The PDK used here is ASAP7 with modified .lib files: the timing, capacitance and power values were changed, while the .lef, .gds and wire RC files are unchanged. All results below are for the modified .lib, and differ from what the original PDK gives.

===== src/rtl/voice_allocator_pkg.sv =====
// Shared types for the polyphonic voice allocator.
// VOICE_STEAL_EN selects round-robin stealing when every voice is busy.
package voice_allocator_pkg;

  localparam int DEF_NUM_VOICES = 32;
  localparam int DEF_STEAL_GAP  = 256;

  typedef logic [6:0] NoteNumber_t;
  typedef logic [4:0] VoiceID_t;

  typedef enum logic [2:0] {
    IDLE,
    SCAN,
    WRITE,
    STEAL_CLR,
    STEAL_WAIT,
    STEAL_SET
  } AllocState_t;

  function automatic logic [3:0] lane_strobe(VoiceID_t v);
    return 4'b0001 << v[4:3];
  endfunction

endpackage


===== src/rtl/voice_note_table.sv =====
// Per-voice active bit and note number storage.
// One scan read port, one write port; active_o shows the pending write.
import voice_allocator_pkg::*;

module voice_note_table #(
  parameter int NUM_VOICES = DEF_NUM_VOICES
) (
  input  logic                  clk_i,
  input  logic                  rst_i,
  input  VoiceID_t              rd_idx_i,
  output logic                  rd_active_o,
  output NoteNumber_t           rd_note_o,
  input  logic                  we_i,
  input  VoiceID_t              wr_idx_i,
  input  logic                  wr_active_i,
  input  logic                  wr_note_we_i,
  input  NoteNumber_t           wr_note_i,
  output logic [NUM_VOICES-1:0] active_o
);

  logic [NUM_VOICES-1:0] active_q;
  logic [NUM_VOICES-1:0] active_d;
  NoteNumber_t           note_q [NUM_VOICES];

  always_comb begin
    active_d = active_q;
    if (we_i) begin
      active_d[wr_idx_i] = wr_active_i;
    end
  end

  always_ff @(posedge clk_i or posedge rst_i) begin
    if (rst_i) begin
      active_q <= '0;
      for (int i = 0; i < NUM_VOICES; i++) begin
        note_q[i] <= '0;
      end
    end else begin
      active_q <= active_d;
      if (we_i && wr_note_we_i) begin
        note_q[wr_idx_i] <= wr_note_i;
      end
    end
  end

  assign rd_active_o = active_q[rd_idx_i];
  assign rd_note_o   = note_q[rd_idx_i];
  // Bypass so the vector changes in the same cycle as the strobe.
  assign active_o    = active_d;

endmodule


===== src/rtl/voice_allocator.sv =====
// Note-event voice allocator: full-length scan, then one table write.
// Build with VOICE_STEAL_EN to steal round-robin instead of dropping.
import voice_allocator_pkg::*;

module voice_allocator #(
  parameter int NUM_VOICES = DEF_NUM_VOICES,
  parameter int STEAL_GAP  = DEF_STEAL_GAP
) (
  input  logic                  i_Clock,
  input  logic                  i_Reset,
  input  logic                  i_EventValid,
  output logic                  o_EventReady,
  input  logic                  i_EventNoteOn,
  input  logic [6:0]            i_EventNote,
  output logic [3:0]            o_NoteOnConfigWriteEnable,
  output logic [7:0]            o_ConfigWriteData,
  output logic [NUM_VOICES-1:0] o_VoiceActive,
  output logic                  o_AllocValid,
  output logic [4:0]            o_AllocVoice,
  output logic                  o_Dropped
);

  AllocState_t state_q, state_d;
  VoiceID_t    scan_q, scan_d;
  logic        ev_on_q, ev_on_d;
  NoteNumber_t ev_note_q, ev_note_d;
  logic        hit_found_q, hit_found_d;
  VoiceID_t    hit_q, hit_d;
  logic        free_found_q, free_found_d;
  VoiceID_t    free_q, free_d;

`ifdef VOICE_STEAL_EN
  localparam int GW = $clog2(STEAL_GAP + 1);
  logic [GW-1:0] gap_q, gap_d;
  VoiceID_t      steal_q, steal_d;
`endif

  logic        rd_active;
  NoteNumber_t rd_note;
  logic        tbl_we;
  VoiceID_t    tbl_idx;
  logic        tbl_act;
  logic        tbl_note_we;
  logic [31:0] act_pad;

  voice_note_table #(
    .NUM_VOICES(NUM_VOICES)
  ) u_table (
    .clk_i       (i_Clock),
    .rst_i       (i_Reset),
    .rd_idx_i    (scan_q),
    .rd_active_o (rd_active),
    .rd_note_o   (rd_note),
    .we_i        (tbl_we),
    .wr_idx_i    (tbl_idx),
    .wr_active_i (tbl_act),
    .wr_note_we_i(tbl_note_we),
    .wr_note_i   (ev_note_q),
    .active_o    (o_VoiceActive)
  );

  always_ff @(posedge i_Clock or posedge i_Reset) begin
    if (i_Reset) begin
      state_q      <= IDLE;
      scan_q       <= '0;
      ev_on_q      <= 1'b0;
      ev_note_q    <= '0;
      hit_found_q  <= 1'b0;
      hit_q        <= '0;
      free_found_q <= 1'b0;
      free_q       <= '0;
`ifdef VOICE_STEAL_EN
      gap_q        <= '0;
      steal_q      <= '0;
`endif
    end else begin
      state_q      <= state_d;
      scan_q       <= scan_d;
      ev_on_q      <= ev_on_d;
      ev_note_q    <= ev_note_d;
      hit_found_q  <= hit_found_d;
      hit_q        <= hit_d;
      free_found_q <= free_found_d;
      free_q       <= free_d;
`ifdef VOICE_STEAL_EN
      gap_q        <= gap_d;
      steal_q      <= steal_d;
`endif
    end
  end

  always_comb begin
    state_d      = state_q;
    scan_d       = scan_q;
    ev_on_d      = ev_on_q;
    ev_note_d    = ev_note_q;
    hit_found_d  = hit_found_q;
    hit_d        = hit_q;
    free_found_d = free_found_q;
    free_d       = free_q;
`ifdef VOICE_STEAL_EN
    gap_d        = gap_q;
    steal_d      = steal_q;
`endif
    tbl_we       = 1'b0;
    tbl_idx      = '0;
    tbl_act      = 1'b0;
    tbl_note_we  = 1'b0;
    o_AllocValid = 1'b0;
    o_AllocVoice = '0;
    o_Dropped    = 1'b0;
    unique case (state_q)
      IDLE: begin
        if (i_EventValid) begin
          ev_on_d      = i_EventNoteOn;
          ev_note_d    = i_EventNote;
          hit_found_d  = 1'b0;
          free_found_d = 1'b0;
          scan_d       = '0;
          state_d      = SCAN;
        end
      end
      SCAN: begin
        // Lowest index wins, so only the first hit of each kind is kept.
        if (rd_active && rd_note == ev_note_q && !hit_found_q) begin
          hit_found_d = 1'b1;
          hit_d       = scan_q;
        end
        if (!rd_active && !free_found_q) begin
          free_found_d = 1'b1;
          free_d       = scan_q;
        end
        if (scan_q == VoiceID_t'(NUM_VOICES - 1)) begin
          state_d = WRITE;
        end else begin
          scan_d = scan_q + 5'd1;
        end
      end
      WRITE: begin
        state_d = IDLE;
        if (ev_on_q) begin
          if (hit_found_q) begin
            state_d = IDLE;
          end else if (free_found_q) begin
            tbl_we       = 1'b1;
            tbl_idx      = free_q;
            tbl_act      = 1'b1;
            tbl_note_we  = 1'b1;
            o_AllocValid = 1'b1;
            o_AllocVoice = free_q;
          end else begin
`ifdef VOICE_STEAL_EN
            state_d = STEAL_CLR;
`else
            o_Dropped = 1'b1;
`endif
          end
        end else if (hit_found_q) begin
          tbl_we  = 1'b1;
          tbl_idx = hit_q;
        end
      end
`ifdef VOICE_STEAL_EN
      STEAL_CLR: begin
        tbl_we  = 1'b1;
        tbl_idx = steal_q;
        gap_d   = '0;
        state_d = STEAL_WAIT;
      end
      STEAL_WAIT: begin
        // Gives the envelope stage time to see the release.
        if (gap_q == GW'(STEAL_GAP - 1)) begin
          state_d = STEAL_SET;
        end else begin
          gap_d = gap_q + 1'b1;
        end
      end
      STEAL_SET: begin
        tbl_we       = 1'b1;
        tbl_idx      = steal_q;
        tbl_act      = 1'b1;
        tbl_note_we  = 1'b1;
        o_AllocValid = 1'b1;
        o_AllocVoice = steal_q;
        if (steal_q == VoiceID_t'(NUM_VOICES - 1)) begin
          steal_d = '0;
        end else begin
          steal_d = steal_q + 5'd1;
        end
        state_d = IDLE;
      end
`endif
      default: begin
        state_d = IDLE;
      end
    endcase
  end

  always_comb begin
    act_pad = '0;
    act_pad[NUM_VOICES-1:0] = o_VoiceActive;
  end

  assign o_EventReady = (state_q == IDLE) && !i_Reset;
  assign o_NoteOnConfigWriteEnable = tbl_we ? lane_strobe(tbl_idx) : 4'b0000;
  assign o_ConfigWriteData = tbl_we ? act_pad[{tbl_idx[4:3], 3'b000} +: 8] : 8'h00;

endmodule


===== config.mk =====
export PLATFORM = asap7
export DESIGN_NAME = voice_allocator
export DESIGN_NICKNAME = d
export VERILOG_FILES = /design/src/rtl/voice_allocator_pkg.sv /design/src/rtl/voice_note_table.sv /design/src/rtl/voice_allocator.sv
export SDC_FILE = /design/constraint.sdc
export NUM_CORES = 1
export LEC_CHECK = 0
export BC_NLDM_LIB_FILES = /design/modified/asap7sc7p5t_AO_RVT_FF_nldm_211120.lib /design/modified/asap7sc7p5t_INVBUF_RVT_FF_nldm_220122.lib /design/modified/asap7sc7p5t_OA_RVT_FF_nldm_211120.lib /design/modified/asap7sc7p5t_SIMPLE_RVT_FF_nldm_211120.lib /design/modified/asap7sc7p5t_SEQ_RVT_FF_nldm_220123.lib
export BUFFER_PORTS_ARGS = -buffer_cell BUFx4_ASAP7_75t_R
export CORE_MARGIN = 1
export CORE_UTILIZATION = 50
export CORNER = BC
export DETAILED_ROUTE_END_ITERATION = 10
export PLACE_DENSITY_LB_ADDON = 0.05
export SYNTH_ARGS = -nofsm -noshare
export SYNTH_HDL_FRONTEND = slang
export SYNTH_SLANG_ARGS = --single-unit
export TNS_END_PERCENT = 30

===== constraint.sdc =====
# times in ps, capacitances in fF
create_clock -name i_Clock -period 750 [get_ports i_Clock]
set_input_delay 37.5 -clock i_Clock [delete_from_list [all_inputs] [get_ports i_Clock]]
set_output_delay 37.5 -clock i_Clock [all_outputs]
set_load 5 [all_outputs]

===== asap7_excerpts/config.mk =====
# Some lines of asap7/config.mk
# The design's config.mk overrides what is set with ?=.
export DONT_USE_CELLS          = *x1p*_ASAP7* *xp*_ASAP7*
export DONT_USE_CELLS          += SDF* ICG*
export IO_PLACER_H             ?= M4
export IO_PLACER_V             ?= M5
export PLACE_DENSITY ?= 0.60
export MIN_ROUTING_LAYER       ?= M2
export MIN_CLK_ROUTING_LAYER   ?= M4
export MAX_ROUTING_LAYER       ?= M7

===== asap7_excerpts/tech.lef =====
# Some lines of asap7/lef/asap7_tech_1x_201209.lef
LAYER M2
  TYPE ROUTING ;
  DIRECTION HORIZONTAL ;
  WIDTH 0.018 ;
  PITCH 0.045 0.036 ;
END M2
LAYER M3
  TYPE ROUTING ;
  DIRECTION VERTICAL ;
  PITCH 0.036 ;
  WIDTH 0.018 ;
END M3
LAYER M4
  TYPE ROUTING ;
  DIRECTION HORIZONTAL ;
  PITCH 0.048 ;
  WIDTH 0.024 ;
END M4
LAYER M5
  TYPE ROUTING ;
  DIRECTION VERTICAL ;
  PITCH 0.048 ;
  WIDTH 0.024 ;
END M5
LAYER M6
  TYPE ROUTING ;
  DIRECTION HORIZONTAL ;
  PITCH 0.064 ;
  WIDTH 0.032 ;
END M6
LAYER M7
  TYPE ROUTING ;
  DIRECTION VERTICAL ;
  PITCH 0.064 ;
  WIDTH 0.032 ;
  TYPE ROUTING ;
  DIRECTION VERTICAL ;
END M7
# Some lines of asap7/lef/asap7sc7p5t_28_R_1x_220121a.lef
SITE asap7sc7p5t
  CLASS CORE ;
  SIZE 0.054 BY 0.270 ;
END asap7sc7p5t

===== asap7_excerpts/setRC.tcl =====
# Some lines of asap7/setRC.tcl
# kohm/um and fF/um, for estimates until the routed wires are extracted.
set_layer_rc -layer M2 -resistance 4.62311E-02 -capacitance 1.84542E-01
set_layer_rc -layer M3 -resistance 3.63251E-02 -capacitance 1.53955E-01
set_layer_rc -layer M4 -resistance 2.03083E-02 -capacitance 1.89434E-01
set_layer_rc -layer M5 -resistance 1.93005E-02 -capacitance 1.71593E-01
set_layer_rc -layer M6 -resistance 1.18619E-02 -capacitance 1.76146E-01
set_layer_rc -layer M7 -resistance 1.25311E-02 -capacitance 1.47030E-01
set_wire_rc -signal -resistance 3.23151E-02 -capacitance 1.73323E-01
set_wire_rc -clock -resistance 5.13971E-02 -capacitance 1.44549E-01

===== asap7_excerpts/modified/cells.lib =====
/* modified .lib (not the original values) */
/* Excerpt of the modified library that the flow read. Cells: for some kinds of gate, the type with
   the most total area after synthesis (run 1). It also covers part of the worst setup path after
   synthesis (run 1). Some of that path's arcs have their delay table, with only the index points
   near the path's slews and loads. Further tables are examples, with their first few index points
   only. All files have the units and conditions of the first. Other cells, attributes and tables
   are omitted. */
/* /design/modified/asap7sc7p5t_AO_RVT_FF_nldm_211120.lib (modified) */
library (asap7sc7p5t_AO_RVT_FF_nldm_211120) {
  delay_model : table_lookup;
  capacitive_load_unit (1,ff);
  leakage_power_unit : "1pW";
  time_unit : "1ps";
  voltage_unit : "1V";
  nom_voltage : 0.77;
  lu_table_template (delay_template_7x7_x1) {
    variable_1 : input_net_transition;
    variable_2 : total_output_net_capacitance;
  }
  cell (AOI21x1_ASAP7_75t_R) {
    area : 0.11664;
    leakage_power () {
      value : 181.783;
    }
    pin (Y) {
      direction : output;
      function : "(!A1 * !B) + (!A2 * !B)";
      timing () {
        related_pin : "A1";
        timing_sense : negative_unate;
        timing_type : combinational;
        cell_rise (delay_template_7x7_x1) {
          index_1 ("5, 10, 20");
          index_2 ("0.36, 0.72, 1.44");
          values ( \
            "7.63922, 8.96559, 11.4928", \
            "8.84269, 10.3172, 12.8882", \
            "10.4892, 12.1871, 15.2183" \
          );
        }
      }
    }
    pin (A1) {
      direction : input;
      capacitance : 1.23979;
    }
    pin (A2) {
      direction : input;
      capacitance : 1.08977;
    }
    pin (B) {
      direction : input;
      capacitance : 1.24162;
    }
  }
}
/* /design/modified/asap7sc7p5t_INVBUF_RVT_FF_nldm_220122.lib (modified) */
library (asap7sc7p5t_INVBUF_RVT_FF_nldm_211120) {
  lu_table_template (delay_template_7x7_x1) {
    variable_1 : input_net_transition;
    variable_2 : total_output_net_capacitance;
  }
  cell (BUFx2_ASAP7_75t_R) {
    area : 0.0729;
    leakage_power () {
      value : 165.259;
    }
    pin (Y) {
      direction : output;
      function : "A";
      timing () {
        related_pin : "A";
        timing_sense : positive_unate;
        timing_type : combinational;
        cell_rise (delay_template_7x7_x1) {
          index_1 ("5, 10, 20");
          index_2 ("1.44, 2.88, 5.76");
          values ( \
            "12.1913, 14.3885, 18.2846", \
            "13.6562, 15.8478, 19.7462", \
            "16.2523, 18.4302, 22.3187" \
          );
        }
      }
    }
    pin (A) {
      direction : input;
      capacitance : 0.542419;
    }
  }
  cell (INVx1_ASAP7_75t_R) {
    area : 0.04374;
    leakage_power () {
      value : 74.0388;
    }
    pin (Y) {
      direction : output;
      function : "!A";
      timing () {
        related_pin : "A";
        timing_sense : negative_unate;
        timing_type : combinational;
        cell_rise (delay_template_7x7_x1) {
          index_1 ("5, 10");
          index_2 ("23.04, 46.08");
          values ( \
            "67.6384, 131.5", \
            "69.3041, 133.26" \
          );
        }
      }
    }
    pin (A) {
      direction : input;
      capacitance : 0.663205;
    }
  }
}
/* /design/modified/asap7sc7p5t_OA_RVT_FF_nldm_211120.lib (modified) */
library (asap7sc7p5t_OA_RVT_FF_nldm_211120) {
  lu_table_template (delay_template_7x7_x1) {
    variable_1 : input_net_transition;
    variable_2 : total_output_net_capacitance;
  }
  power_lut_template (power_template_7x7_x1) {
    variable_1 : input_transition_time;
    variable_2 : total_output_net_capacitance;
  }
  cell (OA21x2_ASAP7_75t_R) {
    area : 0.10206;
    leakage_power () {
      value : 286.511;
    }
    pin (Y) {
      direction : output;
      function : "(A1 * B) + (A2 * B)";
      timing () {
        related_pin : "A1";
        timing_sense : positive_unate;
        timing_type : combinational;
        cell_rise (delay_template_7x7_x1) {
          index_1 ("5, 10, 20");
          index_2 ("1.44, 2.88");
          values ( \
            "23.5123, 27.3166", \
            "25.7094, 29.5145", \
            "29.9216, 33.6876" \
          );
        }
      }
      internal_power () {
        related_pin : "B";
        when : "(!A1 * A2)";
        rise_power (power_template_7x7_x1) {
          index_1 ("5, 10");
          index_2 ("1.44, 2.88, 5.76");
          values ( \
            "0.254265, 0.266032, 0.279144", \
            "0.247356, 0.258342, 0.272151" \
          );
        }
      }
    }
    pin (A1) {
      direction : input;
      capacitance : 0.636908;
    }
    pin (A2) {
      direction : input;
      capacitance : 0.667945;
    }
    pin (B) {
      direction : input;
      capacitance : 0.655411;
    }
  }
}
/* /design/modified/asap7sc7p5t_SIMPLE_RVT_FF_nldm_211120.lib (modified) */
library (asap7sc7p5t_SIMPLE_RVT_FF_nldm_250407) {
  lu_table_template (delay_template_7x7) {
    variable_1 : input_net_transition;
    variable_2 : total_output_net_capacitance;
  }
  power_lut_template (power_template_7x7) {
    variable_1 : input_transition_time;
    variable_2 : total_output_net_capacitance;
  }
  cell (AND2x2_ASAP7_75t_R) {
    area : 0.08748;
    cell_leakage_power : 179.123;
    leakage_power () {
      value : 179.123;
    }
    pin (Y) {
      direction : output;
      function : "(A * B)";
    }
    pin (A) {
      direction : input;
      capacitance : 0.63339;
    }
    pin (B) {
      direction : input;
      capacitance : 0.646252;
    }
  }
  cell (AND3x1_ASAP7_75t_R) {
    area : 0.08748;
    pin (Y) {
      direction : output;
      function : "(A * B * C)";
      timing () {
        related_pin : "C";
        timing_sense : positive_unate;
        timing_type : combinational;
        cell_rise (delay_template_7x7) {
          index_1 ("160, 320");
          index_2 ("2.88, 5.76");
          values ( \
            "44.4897, 55.1878", \
            "51.1273, 62.3304" \
          );
        }
      }
    }
    pin (A) {
      direction : input;
      capacitance : 0.731721;
    }
    pin (B) {
      direction : input;
      capacitance : 0.685941;
    }
    pin (C) {
      direction : input;
      capacitance : 0.722867;
    }
  }
  cell (NAND2x1_ASAP7_75t_R) {
    area : 0.08748;
    cell_leakage_power : 161.38;
    leakage_power () {
      value : 161.38;
    }
    pin (Y) {
      direction : output;
      function : "(!A) + (!B)";
      timing () {
        related_pin : "A";
        timing_sense : negative_unate;
        timing_type : combinational;
        cell_rise (delay_template_7x7) {
          index_1 ("5, 10");
          index_2 ("0.72, 1.44");
          values ( \
            "11.8651, 14.9285", \
            "14.3728, 17.4545" \
          );
        }
      }
      internal_power () {
        related_pin : "B";
        rise_power (power_template_7x7) {
          index_1 ("5, 10");
          index_2 ("0.72, 1.44, 2.88");
          values ( \
            "0.163165, 0.178392, 0.192325", \
            "0.148816, 0.162027, 0.177394" \
          );
        }
      }
    }
    pin (A) {
      direction : input;
      capacitance : 1.23004;
    }
    pin (B) {
      direction : input;
      capacitance : 1.23183;
    }
  }
  cell (NOR2x1_ASAP7_75t_R) {
    area : 0.08748;
    cell_leakage_power : 113.306;
    leakage_power () {
      value : 113.306;
    }
    pin (Y) {
      direction : output;
      function : "(!A * !B)";
      timing () {
        related_pin : "A";
        timing_sense : negative_unate;
        timing_type : combinational;
        cell_rise (delay_template_7x7) {
          index_1 ("5, 10");
          index_2 ("0.72, 1.44");
          values ( \
            "6.31528, 8.07355", \
            "7.44964, 9.26403" \
          );
        }
      }
    }
    pin (A) {
      direction : input;
      capacitance : 1.04586;
    }
    pin (B) {
      direction : input;
      capacitance : 1.06002;
    }
  }
  cell (OR3x1_ASAP7_75t_R) {
    area : 0.08748;
    cell_leakage_power : 92.4645;
    leakage_power () {
      value : 92.4645;
    }
    pin (Y) {
      direction : output;
      function : "(A) + (B) + (C)";
      timing () {
        related_pin : "A";
        timing_sense : positive_unate;
        timing_type : combinational;
        cell_rise (delay_template_7x7) {
          index_1 ("5, 10, 20");
          index_2 ("0.72, 1.44");
          values ( \
            "12.8813, 15.5653", \
            "14.6959, 17.3833", \
            "17.1745, 19.9006" \
          );
        }
      }
    }
    pin (A) {
      direction : input;
      capacitance : 0.68638;
    }
    pin (B) {
      direction : input;
      capacitance : 0.643846;
    }
    pin (C) {
      direction : input;
      capacitance : 0.678581;
    }
  }
  cell (TIEHIx1_ASAP7_75t_R) {
    area : 0.04374;
    cell_leakage_power : 1.88536;
    leakage_power () {
      value : 1.88536;
    }
    pin (H) {
      direction : output;
      function : "1";
    }
  }
  cell (XNOR2x2_ASAP7_75t_R) {
    area : 0.16038;
    cell_leakage_power : 243.897;
    leakage_power () {
      value : 243.897;
    }
    pin (Y) {
      direction : output;
      function : "(A * B) + (!A * !B)";
      timing () {
        related_pin : "A";
        timing_sense : non_unate;
        timing_type : combinational;
        cell_rise (delay_template_7x7) {
          index_1 ("5, 10");
          index_2 ("1.44, 2.88, 5.76");
          values ( \
            "23.4309, 25.9931, 30.5931", \
            "24.7365, 27.3048, 31.9001" \
          );
        }
      }
    }
    pin (A) {
      direction : input;
      capacitance : 0.930726;
    }
    pin (B) {
      direction : input;
      capacitance : 0.872332;
    }
  }
}
/* /design/modified/asap7sc7p5t_SEQ_RVT_FF_nldm_220123.lib (modified) */
library (asap7sc7p5t_SEQ_RVT_FF_nldm_220123) {
  lu_table_template (delay_template_7x7) {
    variable_1 : input_net_transition;
    variable_2 : total_output_net_capacitance;
  }
  power_lut_template (passive_power_template_7x1) {
    variable_1 : input_transition_time;
  }
  cell (DFFASRHQNx1_ASAP7_75t_R) {
    area : 0.37908;
    leakage_power () {
      value : 278.38;
    }
    pin (QN) {
      direction : output;
      function : "IQN";
      timing () {
        related_pin : "CLK";
        timing_sense : non_unate;
        timing_type : rising_edge;
        cell_rise (delay_template_7x7) {
          index_1 ("5, 10, 20");
          index_2 ("0.72, 1.44");
          values ( \
            "31.0329, 33.9997", \
            "32.3056, 35.2808", \
            "34.5801, 37.5557" \
          );
        }
      }
    }
    pin (CLK) {
      direction : input;
      capacitance : 0.472963;
      internal_power () {
        when : "(!D * !RESETN * !SETN * !QN)";
        rise_power (passive_power_template_7x1) {
          index_1 ("5, 10, 20");
          values ( \
            "0.36126, 0.356033, 0.35097" \
          );
        }
      }
    }
    pin (D) {
      direction : input;
      capacitance : 0.586023;
    }
    pin (RESETN) {
      direction : input;
      capacitance : 0.754734;
    }
    pin (SETN) {
      direction : input;
      capacitance : 1.09459;
    }
    ff (IQN,IQNN) {
      clear : "!SETN";
      clocked_on : "CLK";
      next_state : "!D";
      preset : "!RESETN";
    }
  }
}

# results with the modified .lib
---- After elaboration in Yosys (flattened, before gate mapping) ----
Index checks and enable logic that the tools add are counted.
word-level totals
  logic and storage cells ................. 124
  bits of input ports ..................... 11
  output and inout port bits .............. 52
  bits in registers ....................... 284
operators by class
  eq/ne operators ......................... 9
  add/subtract/negate cells ............... 1
  bitwise operators ....................... 2
  muxes and demuxes ....................... 43
  reduce and logical (&&, ||, !) cells .... 20
  shift operators ......................... 2
  order comparisons ....................... 6
operator list
  operator               count
  $bwmux W224            1
  $mux W5                9
  $bmux W7 S5            1
  $demux W7 S5           1
  $bwmux W32             1
  $mux W32               1
  $shiftx A32 B6 Y8      1
  $mux W7                3
  $mux W1                16
  $ge A6 B6 Y1 const B   2
  $lt A5 B6 Y1 const B   2
  $not A5 Y6             2
  $ne A2 B2 Y1 const B   5
  $pmux W5 S2            1
  $reduce_and A3 Y1      3
  $mux W8                1
  $reduce_and A2 Y1      4
  $eq A7 B7 Y1           1
  $logic_and A1 B1 Y1    7
  $lt A6 B1 Y1 const B   1
  $mux W3                2
  $pmux W3 S2            1
  $add A5 B1 Y5 const B  1
  $bmux W1 S5            1
  11 further kinds       15

---- Depth between registers and ports, before layout ----
Gate-level depths: netlist (run 1).
  depth after elaboration ................. 12
  mapped depth ............................ 13
  depth with buffers taken out ............ 10

---- Cells and area by module ----
A second synthesis (run 1) with hierarchy kept.
second synthesis, totals
  cells, all modules ...................... 1644
  area, all modules ....................... 229.402 um^2
modules (own cells, without submodules)
  module            instances  cells an instance  area each (um^2)  sequential area each (um^2)
  voice_note_table  1          1443               202.531           97.044
  voice_allocator   1          201                26.871            10.235

---- Worst setup path after synthesis (run 1) ----
Ideal clock, no wire load.
  kind .................................... input-to-output
  start point ............................. in i_Reset
  end point ............................... out o_EventReady
  data arrival time ....................... 737.0 ps
  cell stages on the path ................. 2
  path buffers ............................ 0
  slack ................................... -24.5 ps
  required time ........................... 712.5 ps
  path through ............................ INVx1 > AND3x1
on the way
  cells in the longest elaborated chain, start to end .. 2
ends and longest elaborated chain
  what                               line                    RTL
  start: declaration                 voice_allocator.sv:10   input logic i_Reset,
  $logic_not A1 Y1 (no source line)  -
  $logic_and A1 B1 Y1                voice_allocator.sv:204  assign o_EventReady = (state_q == IDLE) && !i_Reset;
  end: declaration                   voice_allocator.sv:12   output logic o_EventReady,
Every way passes these cells.

---- Final worst setup path (run 1) ----
  start point ............................. reg state_q[0]
  end point ............................... out o_ConfigWriteData[4]
on the way
  cells in the longest elaborated chain, start to end .. 10
  elaborated cells between the ends (all ways) .. 13
  classes of those cells .................. order compare: 2; eq/ne: 1; shift: 1; mux: 8; reduce/logical: 1
ends and longest elaborated chain
  what                                                                       line                    RTL
  start: declaration                                                         voice_allocator.sv:23   AllocState_t state_q, state_d;
  start signal: assignment                                                   voice_allocator.sv:77   state_q <= state_d;
  $eq A3 B2 Y1 *                                                             voice_allocator.sv:112  unique case (state_q)
  $mux W5                                                                    voice_allocator.sv:112
  $lt A5 B6 Y1 (implied by the code) / $ge A5 B1 Y1 (equally long branches)  voice_note_table.sv:28  active_d[wr_idx_i] = wr_active_i;
  $logic_and A1 B1 Y1 (implied by the code)                                  voice_note_table.sv:28
  $mux W1 (implied by the code)                                              voice_note_table.sv:28
  $demux W1 S5                                                               voice_note_table.sv:28
  $bwmux W32                                                                 voice_note_table.sv:28
  $mux W32                                                                   voice_note_table.sv:27  if (we_i) begin
  $shiftx A32 B6 Y8                                                          voice_allocator.sv:206  assign o_ConfigWriteData = tbl_we ? act_pad[{tbl_idx[4:3], 3'b000} +: 8] : 8'h00;
  $mux W8 *                                                                  voice_allocator.sv:206
  end: declaration                                                           voice_allocator.sv:16   output logic [7:0] o_ConfigWriteData,
Every way passes the cells marked *; elsewhere a longest branch is shown, timed or not.

---- Cells and area after synthesis (run 1), for the excerpt's cell types ----
instances and area
  cell type                      count  area (um^2)
  DFFASRHQNx1                    283    107.280
  NAND2x1                        257    22.482
  OA21x2                         155    15.819
  AOI21x1                        116    13.530
  AND2x2                         120    10.498
  BUFx2                          99     7.217
  AND3x1                         69     6.036
  OR3x1                          62     5.424
  INVx1                          93     4.068
  NOR2x1                         25     2.187
  XNOR2x2                        5      0.802
  TIEHIx1                        1      0.044
  types not in the excerpt (35)  317    37.004
  total                          1602   232.391

---- Slew, load and delay along the worst setup path after synthesis (run 1) ----
Ideal clock, no wire load.
launch
  kind .................................... input-to-output
  input arrival ........................... 37.5 ps
arcs
  cell type  pins  edges       input slew (ps)  output load (fF)  arc delay (ps)  arrival at the output (ps)
  INVx1      A->Y  fall->rise  0.0              214.31            595.4           632.9
  AND3x1     C->Y  rise->rise  1343.1           5.00              104.2           737.0
at the end point
  data arrival time ....................... 737.0 ps
  required time ........................... 712.5 ps
  slack ................................... -24.5 ps

# results with the modified .lib
==> results.toml, run 1 <==
[drt]
dr.pass1.iters = 4
drt_iter0_drc = 395
routed_wl_um = 6200
vias_per_cell = 8.34
wl_per_cell_um = 3.06
vias = 16900
route.detailed.drc = 0
antenna_left = 0

[power]
ir_worst_vdd_mv = 3.94
p_per_area_nw_per_um2 = 6690
p_leak_nw = 255

[worst_setup_path]
reg2regPathDepth = 10
arrival_ps = 612
path_cells = "INVx3 -> OR5x1 -> BUFx3 -> INVx2 -> AO32x1 -> AND2x4 -> INVx1 -> OR3x1 -> NAND2x1 -> AO221x1 -> OA21x2 -> BUFx4"
crit_slowest_cell = "OR3x1"
crit_fanout = 39
cp-start-kind = "register"
reg2reg_to = "hit_q[3]"
path_delay_family = "simple AND/OR/NAND/NOR gates"
crit_path_start = "state_q[0]"
crit_required_ps = 713
crit_end = "o_ConfigWriteData[4]"
path_buf_inv = 5
path_depth = 12
r2r_start = "scan_q[1]"
cpPeakStageDelay_ps = 69
end_kind = "primary output"
critical_path_class = "reg -> out"
r2r_setup_slack_ps = 224

[timing]
finalClockSkew_ps = 8.78
min_period_ps = 650
worstMarginPinSlew_ps = 287
worst_slack_ps = 100
fmax_mhz = 1540
hold_viol = 0
drv_slew = 0
setup_viol = 0
rsz0062_at_grt = "false"
fin_crit_sh_pct = 86.6
max_slew_margin_pct = 10.3
setup_tns_ps = 0
whs_ps = 2.64

[finish]
finalNonFillerCells = 2027
num-nets-final = 1870
antenna_cells = 0
drive_above_1_share_pct = 28.6
fillers = 2482
syn2layout_area_growth_pct = 9.02
final_core_util_pct = 55.3

[logic_synthesis]
ys_ff_latch = 283
synthFlopType = "DFFASRHQNx1"
async_flop_share_pct = 100
seq_area_frac_synth_pct = 46.2
synth_area_per_cell_sq_um = 0.145
yosys.cell_count.top_type = "DFFASRHQNx1"
netlist_area_sq_um = 232
synth_top_area_share_pct = 46.2
ys_warn_count = 1
synth.distinct_cells = 47
ys_top_cells_by_area = "DFFASRHQNx1, NAND2x1, OA21x2"
ys_top_cells_by_count = "DFFASRHQNx1, NAND2x1, OA21x2"
synthCells = 1602
yosys.area.top_type = "DFFASRHQNx1"

[global_routing]
grt_pass1_wl_um = 9020
grt_use_total_pct = 13.1
grt_max_degree = 95
grt_pass1_vias = 14400
grt-ovfl-total = 0

[clock_tree]
cts_tree = "built"
cts-root-buf = "BUFx8"
htreeDepth = 1
numCtsBuffers = 17
postCtsSetupBuffers = 0
clk_latency_ps = 66
clk_pin_slew_worst_paths_ps = 14
cts_max_path_buffers = 3
clock-sinks = 283

[place]
dp_hpwl_um = 4150
io_buffers = 62
routabilityCongestion = 0.609
dpl_worst_slack_ps = 181
dp.cells = 1997

[floorplanning]
coreArea_sq_um = 458
die_w_um = 23.6
start_util_pct = 50.7
die-area_sq_um = 555
row_count = 79
dieHeight_um = 23.6
io_pins = 63

[flow_run]
drv_cap = 0

[min_path]
min_path_type = "in -> reg"

[run_status]
status = "finished clean"
[how the worst min path moves through the flow]
stage / slack [ps] / startpoint / cells past startpoint / end
floorplan: 34 / u_table.note_q[218] / 1 / u_table.note_q[218]
global placement: 35 / u_table.note_q[78] / 1 / u_table.note_q[78]
detailed placement: 36 / u_table.note_q[22] / 1 / u_table.note_q[22]
CTS: 0.7 / i_EventNote[1] / 2 / ev_note_q[1]
global route: 1 / i_EventNote[2] / 2 / ev_note_q[2]
finish: 3 / i_EventNote[3] / 2 / ev_note_q[3]
[placed cells by master, fill, tap and decap left out, drive strengths merged, types with 70 or more instances in the layout]
master     count
AND2         125
TIEHI        283
DFFASRHQN    283
NAND2        271
INV          101
AO21          78
OA21         155
AND3          71
AOI21        116
OA211         70
BUF          109
[repair_timing]
| action | CTS | global route |
|---|---|---|
| gates resized for setup | 0 | 0 |
| hold buffers | 1 | 0 |
| setup endpoints to repair | 0 | 0 |
| endpoints found under the hold margin | 27 | 0 |
[stage by stage]
stage          area [sq um]  total power, W
2_1_floorplan           245         0.00121
3_3_place_gp            247         0.00134
3_5_place_dp            247         0.00135
4_1_cts                 253         0.00169
5_1_grt                 253         0.00175
6_report                253         0.00170
[registers in the layout, indices dropped and copies added, names as in the netlist, 2 cells and up]
name              flops
scan_q                5
u_table.active_q     32
state_q               2
free_q                5
u_table.note_q      224
hit_q                 5
ev_note_q             7
[layout make-up]
type	instances	area (sq um)	share of cell area (%)
Clock buffer	24	5.83	2.30
Tap cell	158	4.61	1.82
Multi-Input combinational cell	1093	110	43.4
Sequential cell	283	107	42.3
Tie cell	283	12.4	4.89
Clock inverter	5	0.394	0.155
Inverter	96	4.33	1.71
Timing Repair Buffer	85	8.62	3.40
[layer usage]
metal  vias up  routed length [um]  track usage (%)
M1        5684                   -                -
M6           0                   0                0
M3        1267                3030             26.7
M7           -                   0                0
M5           2                  86             1.36
M2        9881                2320             33.0
M4          67                 758             3.13
[kinds of logic after synthesis]
logic type | count (synthesis) | synth area share [%]
simple gates | 593 | 23.1
compound gates | 493 | 23.8
flops | 283 | 46.2
buf+inv | 225 | 6.52
xor+xnor | 7 | 0.483
other cells | 1 | 0.0188
[where the power goes]
| part | switching [W] | internal (W) |
|---|---|---|
| combinational | 0.000539 | 0.000337 |
| sequential | 0.0000695 | 0.000407 |
| clock | 0.000197 | 0.000146 |
[worst reg2reg max path: cells and delay by family (launching register included)]
kind | cells | stage delay [ps]
DFF | 1 | 88
AOI/OAI and AO/OA | 3 | 192
xor gates and xnor gates | 1 | 24
and+or+nand+nor | 4 | 131
buffers and inverters | 2 | 84
(Power assumes the default switching activity.)
==> inputs of run 2 (changes only) <==
- BUFFER_PORTS_ARGS: -buffer_cell BUFx4_ASAP7_75t_R -> not set
- DONT_BUFFER_PORTS: not set -> 1
- PLACE_DENSITY_LB_ADDON: 0.05 -> 0.25
# results with the modified .lib
==> run 2 against run 1 <==
The run now ends with max-slew violations unresolved. Clock power is 3% lower. Hold slack better by 7.4 ps. Register-to-register slack worse by 29 ps. Via count is 0.79% lower. Critical path depth is 1 lower. Combinational power is 0.6% higher. Total power is 0.70% lower. Critical endpoint unchanged.
==> results.toml, run 2 (same netlist as run 1, synthesis figures left out) <==
[global_routing]
grt_pass1_vias = 14100
grt_use_total_pct = 12.7
grt-ovfl-total = 0
grt_max_degree = 114
grt_pass1_wl_um = 8770

[place]
routabilityCongestion = 0.592
dp_hpwl_um = 4050
dp.cells = 1935
place_area_sq_um = 241
io_buffers = 0

[timing]
whs_ps = 10.0
min_period_ps = 714
rsz0062_at_grt = "false"
worstMarginPinSlew_ps = 323
fmax_mhz = 1400
setup_viol = 0
fin_crit_sh_pct = 95.3
hold_viol = 0
drv_slew = 9
max_slew_margin_pct = -0.874
finalClockSkew_ps = 7.00
setup_tns_ps = 0

[clock_tree]
htreeDepth = 1
cts_max_path_buffers = 3
numCtsBuffers = 17
cts-root-buf = "BUFx8"
clk_latency_ps = 63
post_cts_resized = 0
clk_pin_slew_worst_paths_ps = 15
cts_tree = "built"
clock-sinks = 283
postCtsSetupBuffers = 0
cts-hold-fix-buffers = 16

[worst_setup_path]
cp-start-kind = "register"
r2r_setup_slack_ps = 195
crit_required_ps = 713
cpPeakStageDelay_ps = 85
arrival_ps = 677
path_buf_inv = 4
crit_slowest_cell = "AO32x1"
r2r_start = "state_q[0]"
path_cells = "INVx3 -> OR5x1 -> BUFx3 -> INVx2 -> AO32x1 -> AND2x4 -> INVx1 -> OR3x1 -> NAND2x1 -> AO221x1 -> OA21x2"
end_kind = "primary output"
path_delay_family = "simple AND/OR/NAND/NOR gates"
critical_path_class = "reg -> out"
reg2reg_to = "u_table.active_q[12]"
crit_fanout = 39
reg2regPathDepth = 9

[run_status]
status = "complete, but fails checks"
violations = "max-slew violations"

[drt]
antenna_left = 0
route.detailed.drc = 0
wl_m4_um = 885
wl_per_cell_um = 3.02
wl_m3_um = 2930
wl_m2_um = 2060
vias = 16800
routed_wl_um = 5980
dr.pass1.iters = 4
drt_iter0_drc = 438
vias_per_cell = 8.48

[floorplanning]
die_w_um = 23.6
dieHeight_um = 23.6
io_pins = 63
row_count = 79
coreArea_sq_um = 458
die-area_sq_um = 555
start_util_pct = 50.7

[min_path]
min_path_type = "in -> reg"
hp-start = "i_EventNote[1]"
whs_path_depth = 3
worst_hold_path.endpoint = "ev_note_q[1]"

[finish]
num-nets-final = 1824
reg_top3 = "u_table.note_q: 224 flops, u_table.active_q: 32 flops, ev_note_q: 7 flops"
fillers = 2302
finalNonFillerCells = 1978
mostFrequentLayoutCells = "DFFASRHQNx1, TIEHIx1, NAND2x1"
antenna_cells = 0
regMostFlops = "u_table.note_q"
syn2layout_area_growth_pct = 6.59
post-route-cell-area_sq_um = 248
drive_above_1_share_pct = 26.6
largest_reg_flops = 224

[power]
power_frac_comb_pct = 52.4
netSwitchingPower_w = 0.000798
sw_frac_of_total_pct = 47.4
p_int_w = 0.000886
power_frac_clock_pct = 19.6
power.share.sequential_pct = 28.0
p_leak_nw = 243
p_per_area_nw_per_um2 = 6800
ir_worst_vdd_mv = 3.29

[flow_run]
drv_cap = 0
==> run 2: cell types whose count changed in the layout (fill, tap and decap cells not counted), sizes merged <==
cell,before,now
BUF,109,61
INV,101,100
==> run 2: worst min-delay path, stage by stage <==
cell	delay [ps]
BUFx2	10
OA21x2	23
BUFx2	12
==> run 2: area by class of cell <==
cell class | instances | area, sq um | area share, %
multi-input cells | 1093 | 110 | 44.4
flip-flops and latches | 283 | 107 | 43.3
tie cells | 283 | 12.4 | 5.00
clock buffers | 22 | 5.48 | 2.21
well taps | 158 | 4.61 | 1.86
inverters | 96 | 4.32 | 1.74
repair buffers | 39 | 3.40 | 1.37
clock inverters | 4 | 0.321 | 0.129
==> run 2: through the flow <==
step | worst slack [ps] | total power (W) | utilization [%]
global placement | 121 | 0.00134 | 52.5
floorplan | 299 | 0.00121 | -
CTS | 46.7 | 0.00167 | 54.0
detailed placement | 116 | 0.00134 | 52.5
global route | 27.0 | 0.00173 | 54.0
finish | 35.5 | 0.00168 | 54.0
==> run 2: metal layers <==
| layer | up-vias | share of wire, % | global-route usage, % |
|---|---|---|---|
| M1 | 5589 | - | - |
| M2 | 9523 | 34 | 31.7 |
| M3 | 1554 | 49 | 25.7 |
| M4 | 101 | 15 | 2.91 |
| M5 | 0 | 1.7 | 1.75 |
| M6 | 0 | 0 | 0 |
| M7 | - | 0 | 0 |
==> run 2: power by group through the flow <==
| stage | clock network (W) | logic [W] | registers [W] |
|---|---|---|---|
| 5_1_grt | 0.000346 | 0.000910 | 0.000472 |
| 3_3_place_gp | 0 | 0.000858 | 0.000478 |
| 3_5_place_dp | 0 | 0.000860 | 0.000479 |
| 6_report | 0.000331 | 0.000882 | 0.000471 |
| 4_1_cts | 0.000331 | 0.000867 | 0.000471 |
| 2_1_floorplan | 0 | 0.000767 | 0.000442 |
==> run 2: worst max-delay path by stage <==
stage                           from                    to  slack [ps]  cells after the start
after floorplan              i_Reset          o_EventReady         299                      2
after detailed placement  state_q[0]  o_ConfigWriteData[4]         116                     11
after global routing      state_q[0]  o_ConfigWriteData[4]          27                     11
final                     state_q[0]  o_ConfigWriteData[4]          36                     11
after CTS                 state_q[0]  o_ConfigWriteData[4]          47                     11
after global placement    state_q[0]  o_ConfigWriteData[4]         121                     11
==> inputs of run 3 (changes only) <==
- CORE_UTILIZATION: 50 -> 43
# results with the modified .lib
==> run 3 against run 2 <==
The run ends with negative hold slack unresolved. Clock-buffer cell count up 1. Die area grew 15%. Sequential share of layout area shrank 0.053 points. Wire length is 2.3% higher. Clock power grew 2%. Maximum frequency grew 9.1%. Non-clock buffer count is 3 lower. Sequential power rose by 2%. Setup slack improved by 60 ps. Hold slack got worse by 10 ps. Core utilization is 7.5 points lower. Largest cell class unchanged. Largest power group unchanged.
==> results.toml, run 3 (same netlist as run 1, synthesis figures left out) <==
[clock_tree]
cts_tree = "built"
clk_latency_ps = 64
clk_pin_slew_worst_paths_ps = 15
htreeDepth = 1
cts-root-buf = "BUFx8"
clock-sinks = 283
cts_max_path_buffers = 3
numCtsBuffers = 17
postCtsSetupBuffers = 0

[global_routing]
grt_use_total_pct = 11.3
grt_max_degree = 124
grt_pass1_vias = 14100
grt_pass1_wl_um = 8900
grt-ovfl-total = 0

[timing]
rsz0062_at_grt = "false"
fin_crit_sh_pct = 87.3
max_slew_margin_pct = 7.09
drv_slew = 0
min_period_ps = 655
worstMarginPinSlew_ps = 297
worst_slack_ps = 95.3
hold_viol = 1
setup_viol = 0
finalClockSkew_ps = 7.47
setup_tns_ps = 0
fmax_mhz = 1530
whs_ps = -0.400

[drt]
wl_per_cell_um = 3.08
vias = 16600
vias_per_cell = 8.35
wl_m4_um = 775
top_layer_used = "M5"
drt_iter0_drc = 395
route.detailed.drc = 0
antenna_left = 0
routed_wl_um = 6110
wl_m3_um = 3040
wl_m2_um = 2200
dr.pass1.iters = 4

[worst_setup_path]
end_kind = "primary output"
r2r_setup_slack_ps = 208
path_cells = "INVx3 -> OR4x1 -> OAI22x1 -> AND2x4 -> INVx1 -> OR3x1 -> NAND2x1 -> AO221x1 -> OA21x2"
arrival_ps = 617
critical_path_class = "reg -> out"
reg2reg_to = "hit_q[3]"
crit_required_ps = 713
r2r_start = "scan_q[0]"
cpPeakStageDelay_ps = 106
cp-start-kind = "register"
reg2regPathDepth = 9
crit_slowest_cell = "OAI22x1"
crit_fanout = 16

[floorplanning]
coreArea_sq_um = 533
start_util_pct = 43.6
row_count = 85
die_w_um = 25.2
io_pins = 63
die-area_sq_um = 637
dieHeight_um = 25.2

[min_path]
min_path_type = "in -> async"

[power]
p_leak_nw = 244
p_per_area_nw_per_um2 = 6850
ir_worst_vdd_mv = 2.58

[finish]
reg_top3 = "u_table.note_q: 224 flops, u_table.active_q: 32 flops, ev_note_q: 7 flops"
drive_above_1_share_pct = 26.5
antenna_cells = 0
regMostFlops = "u_table.note_q"
fillers = 2635
largest_reg_flops = 224
mostFrequentLayoutCells = "DFFASRHQNx1, TIEHIx1, NAND2x1"
num-nets-final = 1821
finalNonFillerCells = 1986
syn2layout_area_growth_pct = 6.72

[place]
dp_hpwl_um = 4050
dpl_worst_slack_ps = 165
routabilityCongestion = 0.594
dp.cells = 1947
io_buffers = 0

[flow_run]
drv_cap = 0

[run_status]
violations = "negative hold slack"
status = "complete, but fails checks"
==> run 3: cell count changes in the layout (fill, tap and decap cells not counted) <==
cell and delta:
INVx2 +2, BUFx16f +1, BUFx6f -1, BUFx3 +1, INVx5 -2, BUFx8 +1, INVx6 +1, BUFx2 -4
INVx3 -3
==> run 3: layer usage <==
| layer | up-vias | track usage (%) |
|---|---|---|
| M7 | - | 0 |
| M6 | 0 | 0 |
| M5 | 0 | 1.51 |
| M4 | 88 | 2.70 |
| M3 | 1347 | 23.6 |
| M2 | 9573 | 27.2 |
| M1 | 5582 | - |
==> run 3: cell type report <==
cell class / count / area, sq um / area share, %
Inverter: 96 / 4.33 / 1.75
Tap cell: 170 / 4.96 / 2.00
Sequential cell: 283 / 107 / 43.3
Multi-Input combinational cell: 1093 / 110 / 44.3
Clock buffer: 23 / 5.90 / 2.38
Timing Repair Buffer: 36 / 3.12 / 1.26
Tie cell: 283 / 12.4 / 4.99
Clock inverter: 2 / 0.117 / 0.0470
==> run 3: critical path: cells and delay by family, from the launching register on <==
kind                   cells  cell delay, ps
AND/OR/NAND/NOR            4             278
AO/OA/AOI/OAI              3             185
flip-flops                 1              52
buffers and inverters      2              26
==> run 3: through the flow <==
| stage | cell area [sq um] | util (%) | power (W) |
|---|---|---|---|
| after CTS | 248 | 46.5 | 0.00169 |
| final | 248 | 46.5 | 0.00170 |
| after global routing | 248 | 46.5 | 0.00175 |
| after global placement | 241 | 45.2 | 0.00135 |
| after detailed placement | 241 | 45.2 | 0.00135 |
| after floorplan | 245 | - | 0.00121 |
==> run 3: how the worst max path moves through the flow <==
stage	start	to	slack [ps]	depth (start not counted)
3_3_place_gp	state_q[0]	o_ConfigWriteData[4]	173	9
5_1_grt	state_q[0]	o_ConfigWriteData[4]	81	9
6_report	state_q[0]	o_ConfigWriteData[4]	95	9
3_5_place_dp	state_q[0]	o_ConfigWriteData[4]	165	9
2_1_floorplan	i_Reset	o_EventReady	299	2
4_1_cts	state_q[0]	o_ConfigWriteData[4]	99	9
==> run 3: timing repair <==
| item | 4_1_cts | 5_1_grt |
|---|---|---|
| endpoints found under the hold margin | 61 | 0 |
| hold buffers | 14 | 0 |
| resized for setup | 0 | 0 |
==> run 3: report_power, final <==
part | internal, W | total (W) | switching (W) | leakage (nW)
Clock | 0.000146 | 0.000338 | 0.000192 | 11.1
Combinational | 0.000341 | 0.000881 | 0.000540 | 191
Sequential | 0.000407 | 0.000479 | 0.0000717 | 41.6
